Note: the PDK is modified. The flow below ran on ASAP7 with modified .lib files, in which the cells' delays, pin capacitances and power were randomly rescaled. The results are therefore not those of the original ASAP7. The other PDK files (.lef, .gds, wire RC) are unchanged.

[src/rtl/oled_pkg.sv]
// Shared definitions for the PmodOLED SPI transmit path: FSM states,
// DC encodings and the default SCLK divider.
package oled_pkg;

    typedef enum logic [2:0] {
        ST_IDLE,
        ST_SETUP,
        ST_LOW,
        ST_HIGH,
        ST_GAP
    } oled_state_t;

    localparam logic OLED_CMD  = 1'b0;
    localparam logic OLED_DATA = 1'b1;

    localparam int OLED_CLK_DIV_DEFAULT = 16;

endpackage

[src/rtl/oled_byte_fifo.sv]
// Small synchronous FIFO holding {dc, data} entries for the SPI byte transmitter.
// Read data is the head entry (first-word fall-through) so a pop can latch it directly.
module oled_byte_fifo #(
    parameter int FIFO_DEPTH = 4,
    parameter int WIDTH      = 9
) (
    input  logic                          clk,
    input  logic                          srst,
    input  logic                          push,
    input  logic [WIDTH-1:0]              wr_data,
    input  logic                          pop,
    output logic [WIDTH-1:0]              rd_data,
    output logic                          full,
    output logic                          empty,
    output logic [$clog2(FIFO_DEPTH):0]   count
);

    localparam int AW    = $clog2(FIFO_DEPTH);
    localparam int CNT_W = AW + 1;

    logic [WIDTH-1:0] mem [FIFO_DEPTH];
    logic [AW-1:0]    wr_ptr_reg;
    logic [AW-1:0]    rd_ptr_reg;
    logic [CNT_W-1:0] count_reg;
    logic             do_push;
    logic             do_pop;

    assign full    = (count_reg == CNT_W'(FIFO_DEPTH));
    assign empty   = (count_reg == '0);
    assign count   = count_reg;
    assign do_push = push && !full;
    assign do_pop  = pop && !empty;
    assign rd_data = mem[rd_ptr_reg];

    // Pointers wrap naturally because the depth is a power of two.
    always_ff @(posedge clk) begin
        if (srst) begin
            wr_ptr_reg <= '0;
            rd_ptr_reg <= '0;
            count_reg  <= '0;
        end else begin
            if (do_push) wr_ptr_reg <= wr_ptr_reg + 1'b1;
            if (do_pop)  rd_ptr_reg <= rd_ptr_reg + 1'b1;
            case ({do_push, do_pop})
                2'b10:   count_reg <= count_reg + 1'b1;
                2'b01:   count_reg <= count_reg - 1'b1;
                default: count_reg <= count_reg;
            endcase
        end
    end

    always_ff @(posedge clk) begin
        if (do_push) mem[wr_ptr_reg] <= wr_data;
    end

endmodule

[src/rtl/oled_spi_byte_tx.sv]
// Queues command/data bytes and shifts them MSB-first onto the PmodOLED
// 4-wire SPI pins, with CS released for one divider phase after each byte.
module oled_spi_byte_tx
    import oled_pkg::*;
#(
    parameter int CLK_DIV    = OLED_CLK_DIV_DEFAULT,
    parameter int FIFO_DEPTH = 4
) (
    input  logic       CLK,
    input  logic       RST,
    input  logic       WR_EN,
    input  logic [7:0] WR_DATA,
    input  logic       WR_DC,
    output logic       WR_RDY,
    output logic       BUSY,
    output logic       BYTE_DONE,
    output logic       CS,
    output logic       SDO,
    output logic       SCLK,
    output logic       DC
);

    localparam int DIV_W = $clog2(CLK_DIV + 1);
    localparam int CNT_W = $clog2(FIFO_DEPTH) + 1;
    localparam logic [DIV_W-1:0] DIV_LAST = DIV_W'(CLK_DIV - 1);

    oled_state_t      state_reg;
    logic [DIV_W-1:0] div_cnt_reg;
    logic [2:0]       bit_cnt_reg;
    logic [7:0]       sr_reg;
    logic             cs_reg;
    logic             sclk_reg;
    logic             sdo_reg;
    logic             dc_reg;
    logic             byte_done_reg;

    logic             fifo_push;
    logic             fifo_pop;
    logic             fifo_full;
    logic             fifo_empty;
    logic [8:0]       fifo_rd;
    logic [CNT_W-1:0] fifo_count;
    logic             phase_end;

    assign fifo_push = WR_EN && !fifo_full;
    assign fifo_pop  = (state_reg == ST_IDLE) && !fifo_empty;
    assign phase_end = (div_cnt_reg == DIV_LAST);

    oled_byte_fifo #(
        .FIFO_DEPTH (FIFO_DEPTH),
        .WIDTH      (9)
    ) u_fifo (
        .clk     (CLK),
        .srst    (RST),
        .push    (fifo_push),
        .wr_data ({WR_DC, WR_DATA}),
        .pop     (fifo_pop),
        .rd_data (fifo_rd),
        .full    (fifo_full),
        .empty   (fifo_empty),
        .count   (fifo_count)
    );

    // Outputs are loaded on the edge that enters each state, so SDO and DC
    // only ever move on entry to SETUP or LOW while SCLK is low or idle.
    always_ff @(posedge CLK) begin
        if (RST) begin
            state_reg     <= ST_IDLE;
            div_cnt_reg   <= '0;
            bit_cnt_reg   <= '0;
            sr_reg        <= '0;
            cs_reg        <= 1'b1;
            sclk_reg      <= 1'b1;
            sdo_reg       <= 1'b0;
            dc_reg        <= OLED_CMD;
            byte_done_reg <= 1'b0;
        end else begin
            byte_done_reg <= 1'b0;
            if (state_reg != ST_IDLE) begin
                div_cnt_reg <= phase_end ? '0 : div_cnt_reg + 1'b1;
            end
            unique case (state_reg)
                ST_IDLE: begin
                    if (!fifo_empty) begin
                        sr_reg    <= fifo_rd[7:0];
                        dc_reg    <= fifo_rd[8];
                        sdo_reg   <= fifo_rd[7];
                        cs_reg    <= 1'b0;
                        state_reg <= ST_SETUP;
                    end
                end
                ST_SETUP: begin
                    if (phase_end) begin
                        bit_cnt_reg <= 3'd7;
                        sclk_reg    <= 1'b0;
                        sdo_reg     <= sr_reg[7];
                        state_reg   <= ST_LOW;
                    end
                end
                ST_LOW: begin
                    if (phase_end) begin
                        sclk_reg  <= 1'b1;
                        state_reg <= ST_HIGH;
                    end
                end
                ST_HIGH: begin
                    if (phase_end) begin
                        if (bit_cnt_reg == 3'd0) begin
                            cs_reg    <= 1'b1;
                            state_reg <= ST_GAP;
                        end else begin
                            bit_cnt_reg <= bit_cnt_reg - 3'd1;
                            sclk_reg    <= 1'b0;
                            sdo_reg     <= sr_reg[bit_cnt_reg - 3'd1];
                            state_reg   <= ST_LOW;
                        end
                    end
                end
                ST_GAP: begin
                    if (phase_end) begin
                        byte_done_reg <= 1'b1;
                        state_reg     <= ST_IDLE;
                    end
                end
                default: state_reg <= ST_IDLE;
            endcase
        end
    end

    assign WR_RDY    = (fifo_count != CNT_W'(FIFO_DEPTH));
    assign BUSY      = !fifo_empty || (state_reg != ST_IDLE);
    assign BYTE_DONE = byte_done_reg;
    assign CS        = cs_reg;
    assign SDO       = sdo_reg;
    assign SCLK      = sclk_reg;
    assign DC        = dc_reg;

endmodule
[config.mk]
export PLATFORM = asap7
export DESIGN_NAME = oled_spi_byte_tx
export DESIGN_NICKNAME = d
export VERILOG_FILES = /design/src/rtl/oled_pkg.sv /design/src/rtl/oled_byte_fifo.sv /design/src/rtl/oled_spi_byte_tx.sv
export SDC_FILE = /design/constraint.sdc
export NUM_CORES = 1
export LEC_CHECK = 0
export BC_NLDM_LIB_FILES = /design/modified/asap7sc7p5t_AO_RVT_FF_nldm_211120.lib /design/modified/asap7sc7p5t_INVBUF_RVT_FF_nldm_220122.lib /design/modified/asap7sc7p5t_OA_RVT_FF_nldm_211120.lib /design/modified/asap7sc7p5t_SIMPLE_RVT_FF_nldm_211120.lib /design/modified/asap7sc7p5t_SEQ_RVT_FF_nldm_220123.lib
export BUFFER_PORTS_ARGS = -buffer_cell BUFx4_ASAP7_75t_R
export CAP_MARGIN = 20
export CORE_ASPECT_RATIO = 0.7
export CORE_UTILIZATION = 55
export CORNER = BC
export CTS_BUF_LIST = BUFx8_ASAP7_75t_R BUFx16f_ASAP7_75t_R
export CTS_CLUSTER_SIZE = 20
export DETAILED_ROUTE_END_ITERATION = 16
export GPL_TIMING_DRIVEN = 0
export PLACE_DENSITY = 0.77
export SETUP_SLACK_MARGIN = 30.0
export SLEW_MARGIN = 20
export SYNTH_ARGS = -nofsm -noshare
export SYNTH_HDL_FRONTEND = slang
export SYNTH_SLANG_ARGS = --single-unit
[constraint.sdc]
# times in ps, capacitances in fF
create_clock -name CLK -period 166 [get_ports CLK]
set_input_delay 33.2 -clock CLK [delete_from_list [all_inputs] [get_ports CLK]]
set_output_delay 33.2 -clock CLK [all_outputs]
set_load 5 [all_outputs]
[asap7_excerpts/config.mk]
# Some lines of asap7/config.mk
# The design's config.mk overrides what is set with ?=.
export DONT_USE_CELLS          = *x1p*_ASAP7* *xp*_ASAP7*
export DONT_USE_CELLS          += SDF* ICG*
export IO_PLACER_H             ?= M4
export IO_PLACER_V             ?= M5
export MIN_ROUTING_LAYER       ?= M2
export MIN_CLK_ROUTING_LAYER   ?= M4
export MAX_ROUTING_LAYER       ?= M7
[asap7_excerpts/tech.lef]
# Some lines of asap7/lef/asap7_tech_1x_201209.lef
LAYER M2
  TYPE ROUTING ;
  DIRECTION HORIZONTAL ;
  WIDTH 0.018 ;
  PITCH 0.045 0.036 ;
END M2
LAYER M3
  TYPE ROUTING ;
  DIRECTION VERTICAL ;
  PITCH 0.036 ;
  WIDTH 0.018 ;
END M3
LAYER M4
  TYPE ROUTING ;
  DIRECTION HORIZONTAL ;
  PITCH 0.048 ;
  WIDTH 0.024 ;
END M4
LAYER M5
  TYPE ROUTING ;
  DIRECTION VERTICAL ;
  PITCH 0.048 ;
  WIDTH 0.024 ;
END M5
LAYER M6
  TYPE ROUTING ;
  DIRECTION HORIZONTAL ;
  PITCH 0.064 ;
  WIDTH 0.032 ;
END M6
LAYER M7
  TYPE ROUTING ;
  DIRECTION VERTICAL ;
  PITCH 0.064 ;
  WIDTH 0.032 ;
  TYPE ROUTING ;
  DIRECTION VERTICAL ;
END M7
# Some lines of asap7/lef/asap7sc7p5t_28_R_1x_220121a.lef
SITE asap7sc7p5t
  CLASS CORE ;
  SIZE 0.054 BY 0.270 ;
END asap7sc7p5t
[asap7_excerpts/setRC.tcl]
# Some lines of asap7/setRC.tcl
# Resistance in kohm and capacitance in fF, per um of wire. Final timing uses extracted values instead.
set_layer_rc -layer M2 -resistance 4.62311E-02 -capacitance 1.84542E-01
set_layer_rc -layer M3 -resistance 3.63251E-02 -capacitance 1.53955E-01
set_layer_rc -layer M4 -resistance 2.03083E-02 -capacitance 1.89434E-01
set_layer_rc -layer M5 -resistance 1.93005E-02 -capacitance 1.71593E-01
set_layer_rc -layer M6 -resistance 1.18619E-02 -capacitance 1.76146E-01
set_layer_rc -layer M7 -resistance 1.25311E-02 -capacitance 1.47030E-01
set_wire_rc -signal -resistance 3.23151E-02 -capacitance 1.73323E-01
set_wire_rc -clock -resistance 5.13971E-02 -capacitance 1.44549E-01
[asap7_excerpts/modified/cells.lib]
/* modified .lib (not the original values) */
/* Excerpt of the modified library that the flow read. It holds, for a selection of cell families,
   the type with the most total area after synthesis of run 1. It also covers part of the worst
   setup path after synthesis of run 1. Delay tables are given for some arcs of that path, cut to
   the rows and columns near its slews and loads. Further tables are examples, with their first few
   index points only. Units and nominal conditions, the same in each file, are given once. Other
   cells, attributes and tables are omitted. */
/* /design/modified/asap7sc7p5t_AO_RVT_FF_nldm_211120.lib (modified) */
library (asap7sc7p5t_AO_RVT_FF_nldm_211120) {
  delay_model : table_lookup;
  capacitive_load_unit (1,ff);
  leakage_power_unit : "1pW";
  time_unit : "1ps";
  voltage_unit : "1V";
  nom_voltage : 0.77;
  lu_table_template (delay_template_7x7_x1) {
    variable_1 : input_net_transition;
    variable_2 : total_output_net_capacitance;
  }
  cell (AO21x1_ASAP7_75t_R) {
    area : 0.08748;
    leakage_power () {
      value : 180.433;
    }
    pin (Y) {
      direction : output;
      function : "(A1 * A2) + (B)";
      timing () {
        related_pin : "A1";
        timing_sense : positive_unate;
        timing_type : combinational;
        cell_rise (delay_template_7x7_x1) {
          index_1 ("5, 10");
          index_2 ("0.72, 1.44, 2.88");
          values ( \
            "8.36774, 9.91141, 12.6764", \
            "8.96356, 10.5097, 13.271" \
          );
        }
      }
    }
    pin (A1) {
      direction : input;
      capacitance : 0.77501;
    }
    pin (A2) {
      direction : input;
      capacitance : 0.792716;
    }
    pin (B) {
      direction : input;
      capacitance : 0.793079;
    }
  }
}
/* /design/modified/asap7sc7p5t_INVBUF_RVT_FF_nldm_220122.lib (modified) */
library (asap7sc7p5t_INVBUF_RVT_FF_nldm_211120) {
  lu_table_template (delay_template_7x7_x1) {
    variable_1 : input_net_transition;
    variable_2 : total_output_net_capacitance;
  }
  cell (BUFx3_ASAP7_75t_R) {
    area : 0.08748;
    leakage_power () {
      value : 219.181;
    }
    pin (Y) {
      direction : output;
      function : "A";
      timing () {
        related_pin : "A";
        timing_sense : positive_unate;
        timing_type : combinational;
        cell_fall (delay_template_7x7_x1) {
          index_1 ("5, 10, 20, 40");
          index_2 ("2.88, 5.76, 11.52, 23.04, 46.08");
          values ( \
            "13.3721, 16.007, 20.6608, 29.4647, 46.8246", \
            "14.9388, 17.5671, 22.2227, 31.0399, 48.4077", \
            "17.9269, 20.5601, 25.2281, 34.0383, 51.3877", \
            "22.4977, 25.2477, 30.0076, 38.8596, 56.2181" \
          );
        }
      }
    }
    pin (A) {
      direction : input;
      capacitance : 0.839151;
    }
  }
  cell (INVx1_ASAP7_75t_R) {
    area : 0.04374;
    leakage_power () {
      value : 74.0388;
    }
    pin (Y) {
      direction : output;
      function : "!A";
      timing () {
        related_pin : "A";
        timing_sense : negative_unate;
        timing_type : combinational;
        cell_rise (delay_template_7x7_x1) {
          index_1 ("5, 10, 20");
          index_2 ("0.72, 1.44");
          values ( \
            "5.71435, 7.88715", \
            "7.34051, 9.73738", \
            "9.64184, 12.8256" \
          );
        }
      }
    }
    pin (A) {
      direction : input;
      capacitance : 0.923017;
    }
  }
}
/* /design/modified/asap7sc7p5t_OA_RVT_FF_nldm_211120.lib (modified) */
library (asap7sc7p5t_OA_RVT_FF_nldm_211120) {
  lu_table_template (delay_template_7x7_x1) {
    variable_1 : input_net_transition;
    variable_2 : total_output_net_capacitance;
  }
  power_lut_template (power_template_7x7_x1) {
    variable_1 : input_transition_time;
    variable_2 : total_output_net_capacitance;
  }
  cell (OA211x2_ASAP7_75t_R) {
    area : 0.11664;
    leakage_power () {
      value : 150.522;
    }
    pin (Y) {
      direction : output;
      function : "(A1 * B * C) + (A2 * B * C)";
      internal_power () {
        related_pin : "C";
        when : "(!A1 * A2 * B)";
        rise_power (power_template_7x7_x1) {
          index_1 ("5, 10");
          index_2 ("1.44, 2.88, 5.76");
          values ( \
            "0.302339, 0.310242, 0.322407", \
            "0.299535, 0.307171, 0.319441" \
          );
        }
      }
    }
    pin (A1) {
      direction : input;
      capacitance : 0.535754;
    }
    pin (A2) {
      direction : input;
      capacitance : 0.564715;
    }
    pin (B) {
      direction : input;
      capacitance : 0.432647;
    }
    pin (C) {
      direction : input;
      capacitance : 0.442788;
    }
  }
  cell (OAI21x1_ASAP7_75t_R) {
    area : 0.11664;
    pin (Y) {
      direction : output;
      function : "(!A1 * !A2) + (!B)";
      timing () {
        related_pin : "A2";
        timing_sense : negative_unate;
        timing_type : combinational;
        cell_fall (delay_template_7x7_x1) {
          index_1 ("20, 40");
          index_2 ("1.44, 2.88, 5.76");
          values ( \
            "7.31102, 9.62359, 13.9386", \
            "8.91209, 11.6487, 16.4354" \
          );
        }
      }
    }
    pin (A1) {
      direction : input;
      capacitance : 1.22682;
    }
    pin (A2) {
      direction : input;
      capacitance : 1.06813;
    }
    pin (B) {
      direction : input;
      capacitance : 1.3651;
    }
  }
}
/* /design/modified/asap7sc7p5t_SIMPLE_RVT_FF_nldm_211120.lib (modified) */
library (asap7sc7p5t_SIMPLE_RVT_FF_nldm_250407) {
  lu_table_template (delay_template_7x7) {
    variable_1 : input_net_transition;
    variable_2 : total_output_net_capacitance;
  }
  power_lut_template (power_template_7x7) {
    variable_1 : input_transition_time;
    variable_2 : total_output_net_capacitance;
  }
  cell (AND2x2_ASAP7_75t_R) {
    area : 0.08748;
    cell_leakage_power : 150.793;
    leakage_power () {
      value : 150.793;
    }
    pin (Y) {
      direction : output;
      function : "(A * B)";
      timing () {
        related_pin : "A";
        timing_sense : positive_unate;
        timing_type : combinational;
        cell_rise (delay_template_7x7) {
          index_1 ("5, 10, 20");
          index_2 ("1.44, 2.88, 5.76");
          values ( \
            "15.3928, 18.0285, 22.5751", \
            "16.4202, 19.0534, 23.594", \
            "18.2538, 20.901, 25.455" \
          );
        }
      }
    }
    pin (A) {
      direction : input;
      capacitance : 0.746496;
    }
    pin (B) {
      direction : input;
      capacitance : 0.761655;
    }
  }
  cell (NAND2x1_ASAP7_75t_R) {
    area : 0.08748;
    cell_leakage_power : 99.311;
    leakage_power () {
      value : 99.311;
    }
    pin (Y) {
      direction : output;
      function : "(!A) + (!B)";
      timing () {
        related_pin : "A";
        timing_sense : negative_unate;
        timing_type : combinational;
        cell_rise (delay_template_7x7) {
          index_1 ("20, 40, 80");
          index_2 ("1.44, 2.88, 5.76");
          values ( \
            "17.4822, 22.3292, 31.4778", \
            "23.2914, 29.6068, 39.8531", \
            "31.734, 40.0519, 53.4504" \
          );
        }
      }
      internal_power () {
        related_pin : "B";
        rise_power (power_template_7x7) {
          index_1 ("5, 10, 20");
          index_2 ("0.72, 1.44, 2.88");
          values ( \
            "0.305611, 0.334131, 0.360227", \
            "0.278735, 0.303479, 0.332261", \
            "0.269234, 0.284037, 0.303896" \
          );
        }
      }
    }
    pin (A) {
      direction : input;
      capacitance : 1.41346;
    }
    pin (B) {
      direction : input;
      capacitance : 1.41552;
    }
  }
  cell (NOR2x1_ASAP7_75t_R) {
    area : 0.08748;
    cell_leakage_power : 72.4792;
    leakage_power () {
      value : 72.4792;
    }
    pin (Y) {
      direction : output;
      function : "(!A * !B)";
      timing () {
        related_pin : "A";
        timing_sense : negative_unate;
        timing_type : combinational;
        cell_rise (delay_template_7x7) {
          index_1 ("5, 10");
          index_2 ("0.72, 1.44");
          values ( \
            "5.83477, 7.45926", \
            "6.88282, 8.55916" \
          );
        }
      }
    }
    pin (A) {
      direction : input;
      capacitance : 1.43806;
    }
    pin (B) {
      direction : input;
      capacitance : 1.45753;
    }
  }
  cell (OR3x1_ASAP7_75t_R) {
    area : 0.08748;
    cell_leakage_power : 183.473;
    leakage_power () {
      value : 183.473;
    }
    pin (Y) {
      direction : output;
      function : "(A) + (B) + (C)";
      timing () {
        related_pin : "C";
        timing_sense : positive_unate;
        timing_type : combinational;
        cell_fall (delay_template_7x7) {
          index_1 ("10, 20");
          index_2 ("0.72, 1.44");
          values ( \
            "18.9819, 21.3427", \
            "20.5484, 22.8983" \
          );
        }
      }
    }
    pin (A) {
      direction : input;
      capacitance : 0.62101;
    }
    pin (B) {
      direction : input;
      capacitance : 0.582528;
    }
    pin (C) {
      direction : input;
      capacitance : 0.613955;
    }
  }
  cell (XNOR2x2_ASAP7_75t_R) {
    area : 0.16038;
    cell_leakage_power : 209.936;
    leakage_power () {
      value : 209.936;
    }
    pin (Y) {
      direction : output;
      function : "(A * B) + (!A * !B)";
      timing () {
        related_pin : "A";
        timing_sense : non_unate;
        timing_type : combinational;
        cell_rise (delay_template_7x7) {
          index_1 ("5, 10");
          index_2 ("1.44, 2.88, 5.76");
          values ( \
            "17.0029, 18.8622, 22.2003", \
            "17.9504, 19.8141, 23.1488" \
          );
        }
      }
    }
    pin (A) {
      direction : input;
      capacitance : 1.00648;
    }
    pin (B) {
      direction : input;
      capacitance : 0.943336;
    }
  }
}
/* /design/modified/asap7sc7p5t_SEQ_RVT_FF_nldm_220123.lib (modified) */
library (asap7sc7p5t_SEQ_RVT_FF_nldm_220123) {
  lu_table_template (delay_template_7x7) {
    variable_1 : input_net_transition;
    variable_2 : total_output_net_capacitance;
  }
  power_lut_template (passive_power_template_7x1) {
    variable_1 : input_transition_time;
  }
  cell (DFFHQNx1_ASAP7_75t_R) {
    area : 0.2916;
    leakage_power () {
      value : 281.805;
    }
    pin (QN) {
      direction : output;
      function : "IQN";
      timing () {
        related_pin : "CLK";
        timing_sense : non_unate;
        timing_type : rising_edge;
        cell_fall (delay_template_7x7) {
          index_1 ("5, 10");
          index_2 ("5.76, 11.52, 23.04");
          values ( \
            "31.7681, 41.078, 58.2501", \
            "32.731, 42.0316, 59.2141" \
          );
        }
      }
    }
    pin (CLK) {
      direction : input;
      capacitance : 0.574211;
      internal_power () {
        when : "(!D * !QN)";
        fall_power (passive_power_template_7x1) {
          index_1 ("5, 10, 20");
          values ( \
            "1.2044, 1.19468, 1.18602" \
          );
        }
      }
    }
    pin (D) {
      direction : input;
      capacitance : 0.683485;
    }
    ff (IQN,IQNN) {
      clocked_on : "CLK";
      next_state : "!D";
    }
  }
}
(results with the modified .lib)
; ---- Word level (Yosys, flattened, before mapping)
; Memories as Yosys holds them, arrays and structs flattened. A register that Yosys moved wholly into a read port is not among the register bits.
; Cells that the tools add are included.
[classes]
shifts = 0
n_reduce_logical = 23
order_cmp = 1
bitwise = 2
add_sub_neg = 6
eq_ne = 16
div = 0
multipliers = 0
muxes = 34
[op_table]
columns = operator, count
row1 = $mux W3, 9
row2 = $mux W1, 15
row3 = $pmux W3 S5, 1
row4 = $reduce_and A5 Y1, 3
row5 = $ne A2 B2 Y1 const B, 7
row6 = $pmux W3 S2, 2
row7 = $logic_not A3 Y1, 3
row8 = $reduce_bool A3 Y1, 3
row9 = $reduce_and A4 Y1, 2
row10 = $eq A3 B2 Y1 const B, 2
row11 = $eq A3 B3 Y1 const B, 2
row12 = $pmux W1 S3, 2
row13 = $reduce_bool A2 Y1, 3
row14 = $sub A3 B1 Y3 const B, 2
row15 = $add A5 B1 Y5 const B, 1
row16 = $eq A5 B4 Y1 const B, 1
row17 = $mux W5, 1
row18 = $add A2 B1 Y2 const B, 2
row19 = $logic_and A1 B1 Y1, 4
row20 = $lt A3 B4 Y1 const B, 1
row21 = $mux W2, 2
row22 = $add A3 B1 Y3 const B, 1
row23 = $bmux W1 S3, 1
row24 = $eq A3 B1 Y1 const B, 1
row25 = other kinds (9), 11
[word_totals]
word_cells = 95
regBits = 31
in_bits = 12
mem_count = 1
output_inout_bits = 7
latch_bits = 0
ram_bits = 36
rom_bits = 0
[memory_table]
columns = memory, depth, width, rd, rd_clocked_by_memory_dff, wr, line_no
row1 = u_fifo.mem, 4, 9, 1, 1, 1, oled_byte_fifo.sv:21  ; logic [WIDTH-1:0] mem [FIFO_DEPTH];

; ---- Logic depth before layout (Yosys ltp)
; Gate-level depths: netlist of run 1.
[logic_depth]
ltp_word = 6
ltp_mapped = 7
ltp_nobuf = 5

; ---- Modules after synthesis
; Synthesis of run 1 repeated with hierarchy kept, for this count alone.
[hier_totals]
hier_cells = 390
area_unflattened_um2 = 49.193
[by_module_without_submodules]
columns = mod, seq_area_each_um2, instances, area_each_um2, cells_per_inst
row1 = oled_byte_fifo, 13.122, 1, 31.187, 247
row2 = oled_spi_byte_tx, 6.998, 1, 18.006, 143

; ---- Worst setup path before layout of run 1
; Ideal clock, no wire load.
[synth_path]
kind = flip-flop to flip-flop
start = register u_fifo.count_reg[0] (netlist: u_fifo.count[0])
end = memory u_fifo.mem[3][7]
path_stages_with_launch = 8
t_arrival_ps = 151.5
period_less_slack_ps = 160.9
setup_ps = 9.4
slack_ps = 5.1
path_cell_list = DFFHQNx1 > NAND2x1 > OAI21x1 > OR3x1 > BUFx3 > BUFx3 > NAND2x1 > OA21x2
[synth_via]
elab_chain_len = 6
[synth_rtl]
columns = element, line_no
row1 = from (decl), oled_byte_fifo.sv:24  ; logic [CNT_W-1:0] count_reg;
row2 = from (signal assigned), oled_byte_fifo.sv:45  ; 2'b10: count_reg <= count_reg + 1'b1;
row3 = from (signal assigned), oled_byte_fifo.sv:46  ; 2'b01: count_reg <= count_reg - 1'b1;
row4 = from (signal assigned), oled_byte_fifo.sv:47  ; default: count_reg <= count_reg;
row5 = $eq A3 B3 Y1 *, oled_byte_fifo.sv:28  ; assign full = (count_reg == CNT_W'(FIFO_DEPTH));
row6 = $logic_not A1 Y1 *, "oled_byte_fifo.sv:31, oled_spi_byte_tx.sv:45"
row7 = $logic_and A1 B1 Y1, oled_spi_byte_tx.sv:45  ; assign fifo_push = WR_EN && !fifo_full;
row8 = $logic_and A1 B1 Y1 *, oled_byte_fifo.sv:31  ; assign do_push = push && !full;
row9 = $mux W1 *, oled_byte_fifo.sv:53  ; if (do_push) mem[wr_ptr_reg] <= wr_data;
row10 = $mux W1 (implied by the code) *, oled_byte_fifo.sv:53
row11 = to (decl), oled_byte_fifo.sv:21
; Mark *: on every way between the ends. The rest lies on a longest branch, timed or not.

; ---- Worst setup path in the final report of run 1
[layout_path]
start = register u_fifo.count_reg[2] (netlist: u_fifo.count[2])
end = output port BUSY
[layout_via]
elab_chain_len = 3
[layout_rtl]
columns = element, line_no
row1 = $logic_not A3 Y1, oled_byte_fifo.sv:29  ; assign empty = (count_reg == '0);
row2 = $logic_not A1 Y1, oled_spi_byte_tx.sv:131  ; assign BUSY = !fifo_empty || (state_reg != ST_IDLE);
row3 = $logic_or A1 B1 Y1, oled_spi_byte_tx.sv:131
row4 = to (decl), oled_spi_byte_tx.sv:15  ; output logic BUSY,
; No other way between the ends.

; ---- Cells and area after synthesis of run 1, for the excerpt's cell types
[synth_cell_usage]
columns = cell, count, area_um2
row1 = DFFHQNx1, 69, 20.120
row2 = NAND2x1, 49, 4.287
row3 = OA211x2, 30, 3.499
row4 = AO21x1, 26, 2.274
row5 = NOR2x1, 24, 2.100
row6 = INVx1, 45, 1.968
row7 = OR3x1, 22, 1.925
row8 = AND2x2, 10, 0.875
row9 = BUFx3, 9, 0.787
row10 = XNOR2x2, 4, 0.642
row11 = OAI21x1, 4, 0.467
row12 = types not in the excerpt (21), 80, 8.486
row13 = total, 372, 47.429

; ---- Slew, load and delay along the worst setup path after synthesis of run 1
; Ideal clock, no wire load.
[synth_path_start]
kind = flip-flop to flip-flop
launch_clk_at_ps = 0.0
[synth_arcs]
columns = cell, arc, edges, in_slew_ps, fanout, output_load_fF, arc_delay_ps
row1 = DFFHQNx1, CLK->QN, rise->fall, 0.0, 6, 5.76, 30.8
row2 = NAND2x1, A->Y, fall->rise, 24.1, 4, 2.89, 23.9
row3 = OAI21x1, A2->Y, rise->fall, 30.0, 3, 2.30, 9.6
row4 = OR3x1, C->Y, fall->fall, 12.9, 1, 0.84, 19.8
row5 = BUFx3, A->Y, fall->fall, 8.5, 10, 12.96, 22.9
row6 = BUFx3, A->Y, fall->fall, 23.6, 10, 7.19, 22.6
row7 = NAND2x1, B->Y, fall->rise, 14.9, 1, 0.63, 10.2
row8 = OA21x2, B->Y, rise->rise, 12.7, 1, 0.68, 11.7
[synth_capture]
t_arrival_ps = 151.5
required_time_ps = 156.6
slack_ps = 5.1

(results with the modified .lib)
==> results of run 1 <==
[power by group through the flow]
stage                     Sequential (µW)  Clock (µW)  Combinational, µW
after floorplan                      1770           0               1020
after global placement               1780           0               1150
after detailed placement             1780           0               1160
after CTS                            1740         616               1300
after global routing                 1770         636               1370
final                                1760         612               1330
[worst min path at each step]
stage          from             end
4_1_cts         RST  bit_cnt_reg[0]
5_1_grt         RST  bit_cnt_reg[0]
3_3_place_gp   SCLK            SCLK
3_5_place_dp   SCLK            SCLK
2_1_floorplan  SCLK            SCLK
6_report        RST  bit_cnt_reg[0]
[worst max-delay path, delay by kind of cell, from the launching register on]
kind | cells | cell delay (ps)
flops | 1 | 24
simple gates | 2 | 34
buf+inv | 2 | 28
[synthesized netlist by cell type, drive strengths merged]
library cell / n / area share [%]
DFFHQN: 69 / 42
OR5: 1 / 0.25
AOI211: 1 / 0.37
NAND3: 2 / 0.68
AND4: 5 / 1.1
AO21: 26 / 4.8
OA33: 1 / 0.31
AND3: 12 / 2.5
OAI21: 4 / 0.98
XNOR2: 4 / 1.4
INV: 46 / 4.3
OR2: 4 / 0.74
OR4: 3 / 0.65
AO32: 1 / 0.25
OA21: 26 / 5.6
AO221: 1 / 0.31
BUF: 25 / 4.9
AND2: 10 / 1.8
NOR2: 24 / 4.4
XOR2: 3 / 1.0
OA211: 30 / 7.4
OR3: 23 / 4.3
AOI21: 2 / 0.49
NAND2: 49 / 9.0
[layer usage]
layer,vias up,wire length (µm),global-route usage (%),share of wire [%]
M1,1361,-,-,-
M2,1830,397,24.15,44
M7,-,0,0,0
M3,214,393,15.08,43
M6,0,0,0,0
M4,26,102,3.114,11
M5,0,19,2.306,2.1
[timing repair]
item	in CTS	in global routing
endpoints found under the setup margin	61	65
pin swaps	14	9
setup buffers	28	4
gates cloned	4	0
resized for setup	34	16
[per-stage QoR]
step	worst slack, ps	power (µW)	hold slack [ps]	utilization [%]	area, µm²
floorplan	11.43	2786	22.01	-	48.41
CTS	4.968	3654	8.089	69.83	58.44
global route	0.6475	3770	8.344	71.38	59.73
global placement	3.067	2926	22.71	61.99	51.88
detailed placement	3.234	2938	22.69	61.99	51.88
finish	5.372	3698	9.145	71.38	59.73
[kinds of logic after synthesis]
group | share of synthesized area (%)
compound gates | 20.47
xor+xnor | 2.367
simple gates | 25.51
buf+inv | 9.222
flops | 42.42
[final cells by class]
type	count	area [µm²]	area share, %
Tap cell	56	1.633	2.734
Multi-Input combinational cell	232	24.42	40.88
Inverter	46	2.070	3.466
Timing Repair Buffer	54	6.328	10.59
Clock inverter	5	0.2624	0.4393
Buffer	25	3.295	5.516
Clock buffer	9	1.575	2.636
Sequential cell	69	20.15	33.73
[layout by cell type, fill, tap and decap left out, types with 7 or more instances in the layout]
cell type  count
OR3x1         21
NAND2x1       32
BUFx3         20
AND3x1         9
OA21x2        26
AO21x1        26
BUFx4         17
DFFHQNx1      67
NAND2x2       17
BUFx6f        28
BUFx8          9
INVx1         46
AND2x2         8
OA211x2       30
NOR2x1        22
BUFx2          7
==> metrics.log, run 1 <==
INFO  metric outcome = complete, no violations
INFO  metric max_freq = 6.226 GHz
INFO  metric ant_nets = 0
INFO  metric critical_path.startpoint_type = register
INFO  metric clock_path_buffers = 2
INFO  metric antenna_cells = 0
INFO  metric post_synth_inst_count = 372
INFO  metric arrival = 127 ps
INFO  metric total_switching_power = 931.2 µW
INFO  metric firstDrtPassIters = 4
INFO  metric fin_setup_tns = 0 ps
INFO  metric grt_setup_unrepaired = true
INFO  metric largest_net_degree_at_the_start_of_global_routing = 11
INFO  metric io_pins = 19
INFO  metric critPathRequiredTime = 133 ps
INFO  metric cts.reportedPaths.clkPinSlew = 11 ps
INFO  metric dpl.hpwl = 575.7 µm
INFO  metric share_seq_of_total_power = 47.5%
INFO  metric cell_internal_pwr = 2766 µW
INFO  metric capturing_element_of_the_worst_setup_path = BUSY
INFO  metric design.final.nets = 449
INFO  metric vias = 3431
INFO  metric setup_viol = 0
INFO  metric worst_r2r_startpoint = state_reg[2]
INFO  metric period_needed = 160.6 ps
INFO  metric synth.ff_latch_count = 69
INFO  metric timing_max_transition_violations_final = 0
INFO  metric first_global_vias = 3063
INFO  metric sequential_share_of_the_synthesized_area = 42.42%
INFO  metric synth.net_count = 384
INFO  metric total_leakage_power = 0.07761 µW
INFO  metric fillers = 365
INFO  metric worst_setup_end_kind = output port
INFO  metric insertion_delay = 40 ps
INFO  metric vdd.ir_drop.worst = 23.84 mV
INFO  metric finalWeightedCongestion = 0.5508
INFO  metric synth.avg_cell_area = 0.1275 µm²
INFO  metric power.density = 61900 nW/µm²
INFO  metric max_cap_viol_count = 0
INFO  metric path_cells = BUFx6f -> AND3x4 -> NAND2x2 -> BUFx6f
INFO  metric die_height = 9.769 µm
INFO  metric slowest_cell_delay_on_critical_path = 24 ps
INFO  metric grt.total_usage = 9.014%
INFO  metric tritoncts = done
INFO  metric detail_route.drc_violations = 0
INFO  metric flip_flop_count_of_the_largest_register_after_layout = 36
INFO  metric cts_num_sinks = 69
INFO  metric criticalPathCategory = reg -> out
INFO  metric period_share = 96.76%
INFO  metric placed_instances = 446
INFO  metric mappedNetlistArea = 47.43 µm²
INFO  metric slew_headroom = 81.63%
INFO  metric fp-row-count = 28
INFO  metric grt_remaining_overflow = 0
INFO  metric initial_utilization = 56.67%
INFO  metric overall_die_area = 128.0 µm²
INFO  metric critical_path.slowest_cell = DFFHQNx1
INFO  metric port_buffers = 18
INFO  metric worst_r2r_path_depth = 7
INFO  metric pwr-share-clk = 16.6%
INFO  metric drive_gt1_share = 45.00%
INFO  metric die_width = 13.10 µm
INFO  metric worstReg2RegEnd = div_cnt_reg[3]
INFO  metric netSwitchingFraction = 25.18%
INFO  metric detail_route.iter0.violations = 54
INFO  metric hold_buffers = 0
INFO  metric crit_start = u_fifo.count[2]
INFO  metric rrSetupSlack = 8 ps
INFO  metric area_growth = 25.94%
INFO  metric ys_warn_count = 1
INFO  metric worst_hold_path.num_cells = 2
INFO  metric routed_wire_length_per_instance = 1.837 µm
INFO  metric routed_wirelength = 911 µm
INFO  metric clock_tree.root_cell = BUFx8
INFO  metric worst_min_delay_path_category = in -> reg
INFO  metric tritoncts.num_buffers = 9
INFO  metric worst_clock_skew = 2.315 ps
INFO  metric synthDistinctLibCells = 32
INFO  metric final_report_hold_violation_count = 0
INFO  metric worst_pin_slew = 58.78 ps
INFO  metric first_pass_grt_wire_length = 1460 µm
INFO  metric comb_power_share = 35.9%
INFO  metric path_common_cell = BUFx6f
INFO  metric cts_htree_levels = 3
INFO  metric vias_per_cell = 6.917
INFO  metric core_area = 83.69 µm²
INFO  metric worstPathMaxFanout = 3
INFO  metric final_cells = 496
Note: power is estimated with default switching activity, not from simulation.
==> run 2: changes to the inputs <==
--- a/config.mk
+++ b/config.mk
@@ -9,13 +9,13 @@
 export BUFFER_PORTS_ARGS = -buffer_cell BUFx4_ASAP7_75t_R
 export CAP_MARGIN = 20
 export CORE_ASPECT_RATIO = 0.7
-export CORE_UTILIZATION = 55
+export CORE_UTILIZATION = 61
 export CORNER = BC
 export CTS_BUF_LIST = BUFx8_ASAP7_75t_R BUFx16f_ASAP7_75t_R
 export CTS_CLUSTER_SIZE = 20
 export DETAILED_ROUTE_END_ITERATION = 16
 export GPL_TIMING_DRIVEN = 0
-export PLACE_DENSITY = 0.77
+export PLACE_DENSITY = 0.8
 export SETUP_SLACK_MARGIN = 30.0
 export SLEW_MARGIN = 20
 export SYNTH_ARGS = -nofsm -noshare
==> constraint.sdc (replaced) <==
# times in ps, capacitances in fF
create_clock -name CLK -period 150 [get_ports CLK]
set_input_delay 30 -clock CLK [delete_from_list [all_inputs] [get_ports CLK]]
set_output_delay 30 -clock CLK [all_outputs]
set_load 5 [all_outputs]
(results with the modified .lib)
==> metrics.log, run 2 (synthesized netlist as in run 1, its figures left out) <==
INFO  metric outcome = complete, but fails checks (was complete, no violations)
INFO  metric violations = negative setup slack
INFO  metric path_cells = BUFx6f -> AND3x4 -> NAND2x2 -> BUFx6f (unchanged)
INFO  metric dpl.hpwl = 578.6 µm (was 575.7 µm)
INFO  metric design.final.nets = 449 (unchanged)
INFO  metric critical_path.startpoint_type = register (unchanged)
INFO  metric fillers = 332 (was 365)
INFO  metric worst_hold_path.num_cells = 2 (unchanged)
INFO  metric fp-row-count = 27 (was 28)
INFO  metric first_pass_grt_wire_length = 1490 µm (was 1460 µm)
INFO  metric grt.total_usage = 10.21% (was 9.014%)
INFO  metric firstDrtPassIters = 4 (unchanged)
INFO  metric finish.utilization = 78.14% (was 71.38%)
INFO  metric worstPathBufferInverterCount = 2 (unchanged)
INFO  metric worst_clock_skew = 2.820 ps (was 2.315 ps)
INFO  metric worst_slack = -9.667 ps (was 5.372 ps)
INFO  metric share_seq_of_total_power = 46.2% (was 47.5%)
INFO  metric max_cap_viol_count = 0 (unchanged)
INFO  metric comb_power_share = 35.7% (was 35.9%)
INFO  metric grt_remaining_overflow = 0 (unchanged)
INFO  metric routed_wire_length_per_instance = 1.863 µm (was 1.837 µm)
INFO  metric core_area = 76.37 µm² (was 83.69 µm²)
INFO  metric critical_path.top_delay_family = simple AND/OR/NAND/NOR gates (unchanged)
INFO  metric total_leakage_power = 0.07869 µW (was 0.07761 µW)
INFO  metric antenna_cells = 0 (unchanged)
INFO  metric flip_flop_count_of_the_largest_register_after_layout = 36 (unchanged)
INFO  metric ant_nets = 0 (unchanged)
INFO  metric hold_slack = 5.904 ps (was 9.145 ps)
INFO  metric period_share = 106.4%
INFO  metric placed_instances = 444 (was 446)
INFO  metric io_pins = 19 (unchanged)
INFO  metric worst_r2r_path_depth = 7 (unchanged)
INFO  metric hold-path-endpoint = bit_cnt_reg[0] (unchanged)
INFO  metric path_common_cell = BUFx6f (unchanged)
INFO  metric grt_setup_unrepaired = true (unchanged)
INFO  metric criticalPathCategory = reg -> out (unchanged)
INFO  metric tritoncts.num_buffers = 9 (unchanged)
INFO  metric setup_viol = 23 (was 0)
INFO  metric arrival = 130 ps (was 127 ps)
INFO  metric die_height = 9.377 µm (was 9.769 µm)
INFO  metric cts.reportedPaths.clkPinSlew = 13 ps (was 11 ps)
INFO  metric vdd.ir_drop.worst = 33.05 mV (was 23.84 mV)
INFO  metric pwr-share-clk = 18.1% (was 16.6%)
INFO  metric drive_gt1_share = 45.48% (was 45.00%)
INFO  metric worst_min_delay_path_category = in -> reg (unchanged)
INFO  metric clock_path_buffers = 2 (unchanged)
INFO  metric initial_utilization = 62.10% (was 56.67%)
INFO  metric finalWeightedCongestion = 0.5466 (was 0.5508)
INFO  metric worst_hold_startpoint = RST (unchanged)
INFO  metric timing_max_transition_violations_final = 0 (unchanged)
INFO  metric largest_net_degree_at_the_start_of_global_routing = 14 (was 11)
INFO  metric layout.cells.most_common_list = 65 x DFFHQNx1, 41 x NAND2x1, 38 x INVx1 (was 67 x DFFHQNx1, 46 x INVx1, 32 x NAND2x1)
INFO  metric detail_route.drc_violations = 0 (unchanged)
INFO  metric critical_path.slowest_cell = DFFHQNx1 (unchanged)
INFO  metric insertion_delay = 41 ps (was 40 ps)
INFO  metric cts_htree_levels = 3 (unchanged)
INFO  metric die_width = 12.54 µm (was 13.10 µm)
INFO  metric final_area = 59.68 µm² (was 59.73 µm²)
INFO  metric netSwitchingFraction = 25.95% (was 25.18%)
INFO  metric total_power = 4183 µW (was 3698 µW)
INFO  metric crit_start = u_fifo.count[2] (unchanged)
INFO  metric total_switching_power = 1085 µW (was 931.2 µW)
INFO  metric worstPathMaxFanout = 3 (unchanged)
INFO  metric clock_tree.root_cell = BUFx8 (unchanged)
INFO  metric port_buffers = 18 (unchanged)
INFO  metric worstReg2RegEnd = div_cnt_reg[3] (unchanged)
INFO  metric rrSetupSlack = -8 ps (was 8 ps)
INFO  metric slew_headroom = 83.20% (was 81.63%)
INFO  metric cp_num_cells = 4 (unchanged)
INFO  metric max_freq = 6.263 GHz
INFO  metric cell_internal_pwr = 3098 µW (was 2766 µW)
INFO  metric final_cells = 496 (unchanged)
INFO  metric power.density = 70100 nW/µm² (was 61900 nW/µm²)
INFO  metric period_needed = 159.7 ps
INFO  metric worst_pin_slew = 53.76 ps (was 58.78 ps)
INFO  metric final_common_cell = DFFHQNx1 (unchanged)
INFO  metric routed_wirelength = 924 µm (was 911 µm)
INFO  metric vias = 3428 (was 3431)
INFO  metric cts_num_sinks = 69 (unchanged)
INFO  metric final_report_hold_violation_count = 0 (unchanged)
INFO  metric worst_setup_end_kind = output port (unchanged)
INFO  metric slowest_cell_delay_on_critical_path = 25 ps (was 24 ps)
INFO  metric tritoncts = done (unchanged)
INFO  metric critPathRequiredTime = 120 ps (was 133 ps)
INFO  metric vias_per_cell = 6.911 (was 6.917)
INFO  metric first_global_vias = 3147 (was 3063)
INFO  metric detail_route.iter0.violations = 87 (was 54)
INFO  metric overall_die_area = 117.6 µm² (was 128.0 µm²)
INFO  metric hold_buffers = 0 (unchanged)
INFO  metric placed_inst_area = 51.99 µm² (was 51.88 µm²)
INFO  metric area_growth = 25.82% (was 25.94%)
INFO  metric worst_r2r_startpoint = state_reg[2] (unchanged)
==> run 2: power by group through the flow <==
stage          clock [µW]  sequential (µW)  combinational, µW
5_1_grt               780             1940               1540
3_3_place_gp            0             1970               1280
3_5_place_dp            0             1970               1290
2_1_floorplan           0             1950               1140
4_1_cts               758             1920               1470
6_report              757             1930               1500
==> run 2: worst max-delay path by stage <==
stage / endpoint / slack (ps)
after floorplan: bit_cnt_reg[2] / -5
after global placement: bit_cnt_reg[2] / -10
after detailed placement: bit_cnt_reg[2] / -11
after CTS: BUSY / -9
after global routing: BUSY / -13
final: BUSY / -10
==> run 2: per-stage QoR <==
| step | worst slack, ps | setup TNS [ps] |
|---|---|---|
| 2_1_floorplan | -4.529 | -13.81 |
| 3_3_place_gp | -10.45 | -99.89 |
| 3_5_place_dp | -10.85 | -118.2 |
| 4_1_cts | -9.391 | -32.84 |
| 5_1_grt | -13.25 | -139.0 |
| 6_report | -9.667 | -55.12 |
==> run 2: repair_timing <==
| item | 4_1_cts | 5_1_grt |
|---|---|---|
| setup buffers | 29 | 2 |
| cloned | 5 | 0 |
| gates resized for setup | 40 | 15 |
| setup endpoints to repair | 72 | 76 |
| pin swaps | 18 | 5 |
==> run 2: cell type report <==
| type | count | area (µm²) | share of cell area (%) |
|---|---|---|---|
| timing repair buffer | 54 | 6.401 | 10.73 |
| buffer | 25 | 3.397 | 5.693 |
| tap | 54 | 1.575 | 2.639 |
| sequential | 69 | 20.18 | 33.81 |
| clock buffer | 9 | 1.575 | 2.639 |
| multi-input combinational | 232 | 23.85 | 39.97 |
| clock inverter | 7 | 0.5395 | 0.9040 |
| inverter | 46 | 2.158 | 3.616 |
==> run 2: per-layer routing <==
layer  global-route usage (%)  share of wire, %  vias up  routed length [µm]
M7                          0                 0        -                   0
M6                          0                 0        0                   0
M5                      2.582               1.8        0                  17
M4                      4.235                12       27                 109
M3                      18.52                46      220                 423
M2                      24.80                41     1818                 375
M1                          -                 -     1363                   -
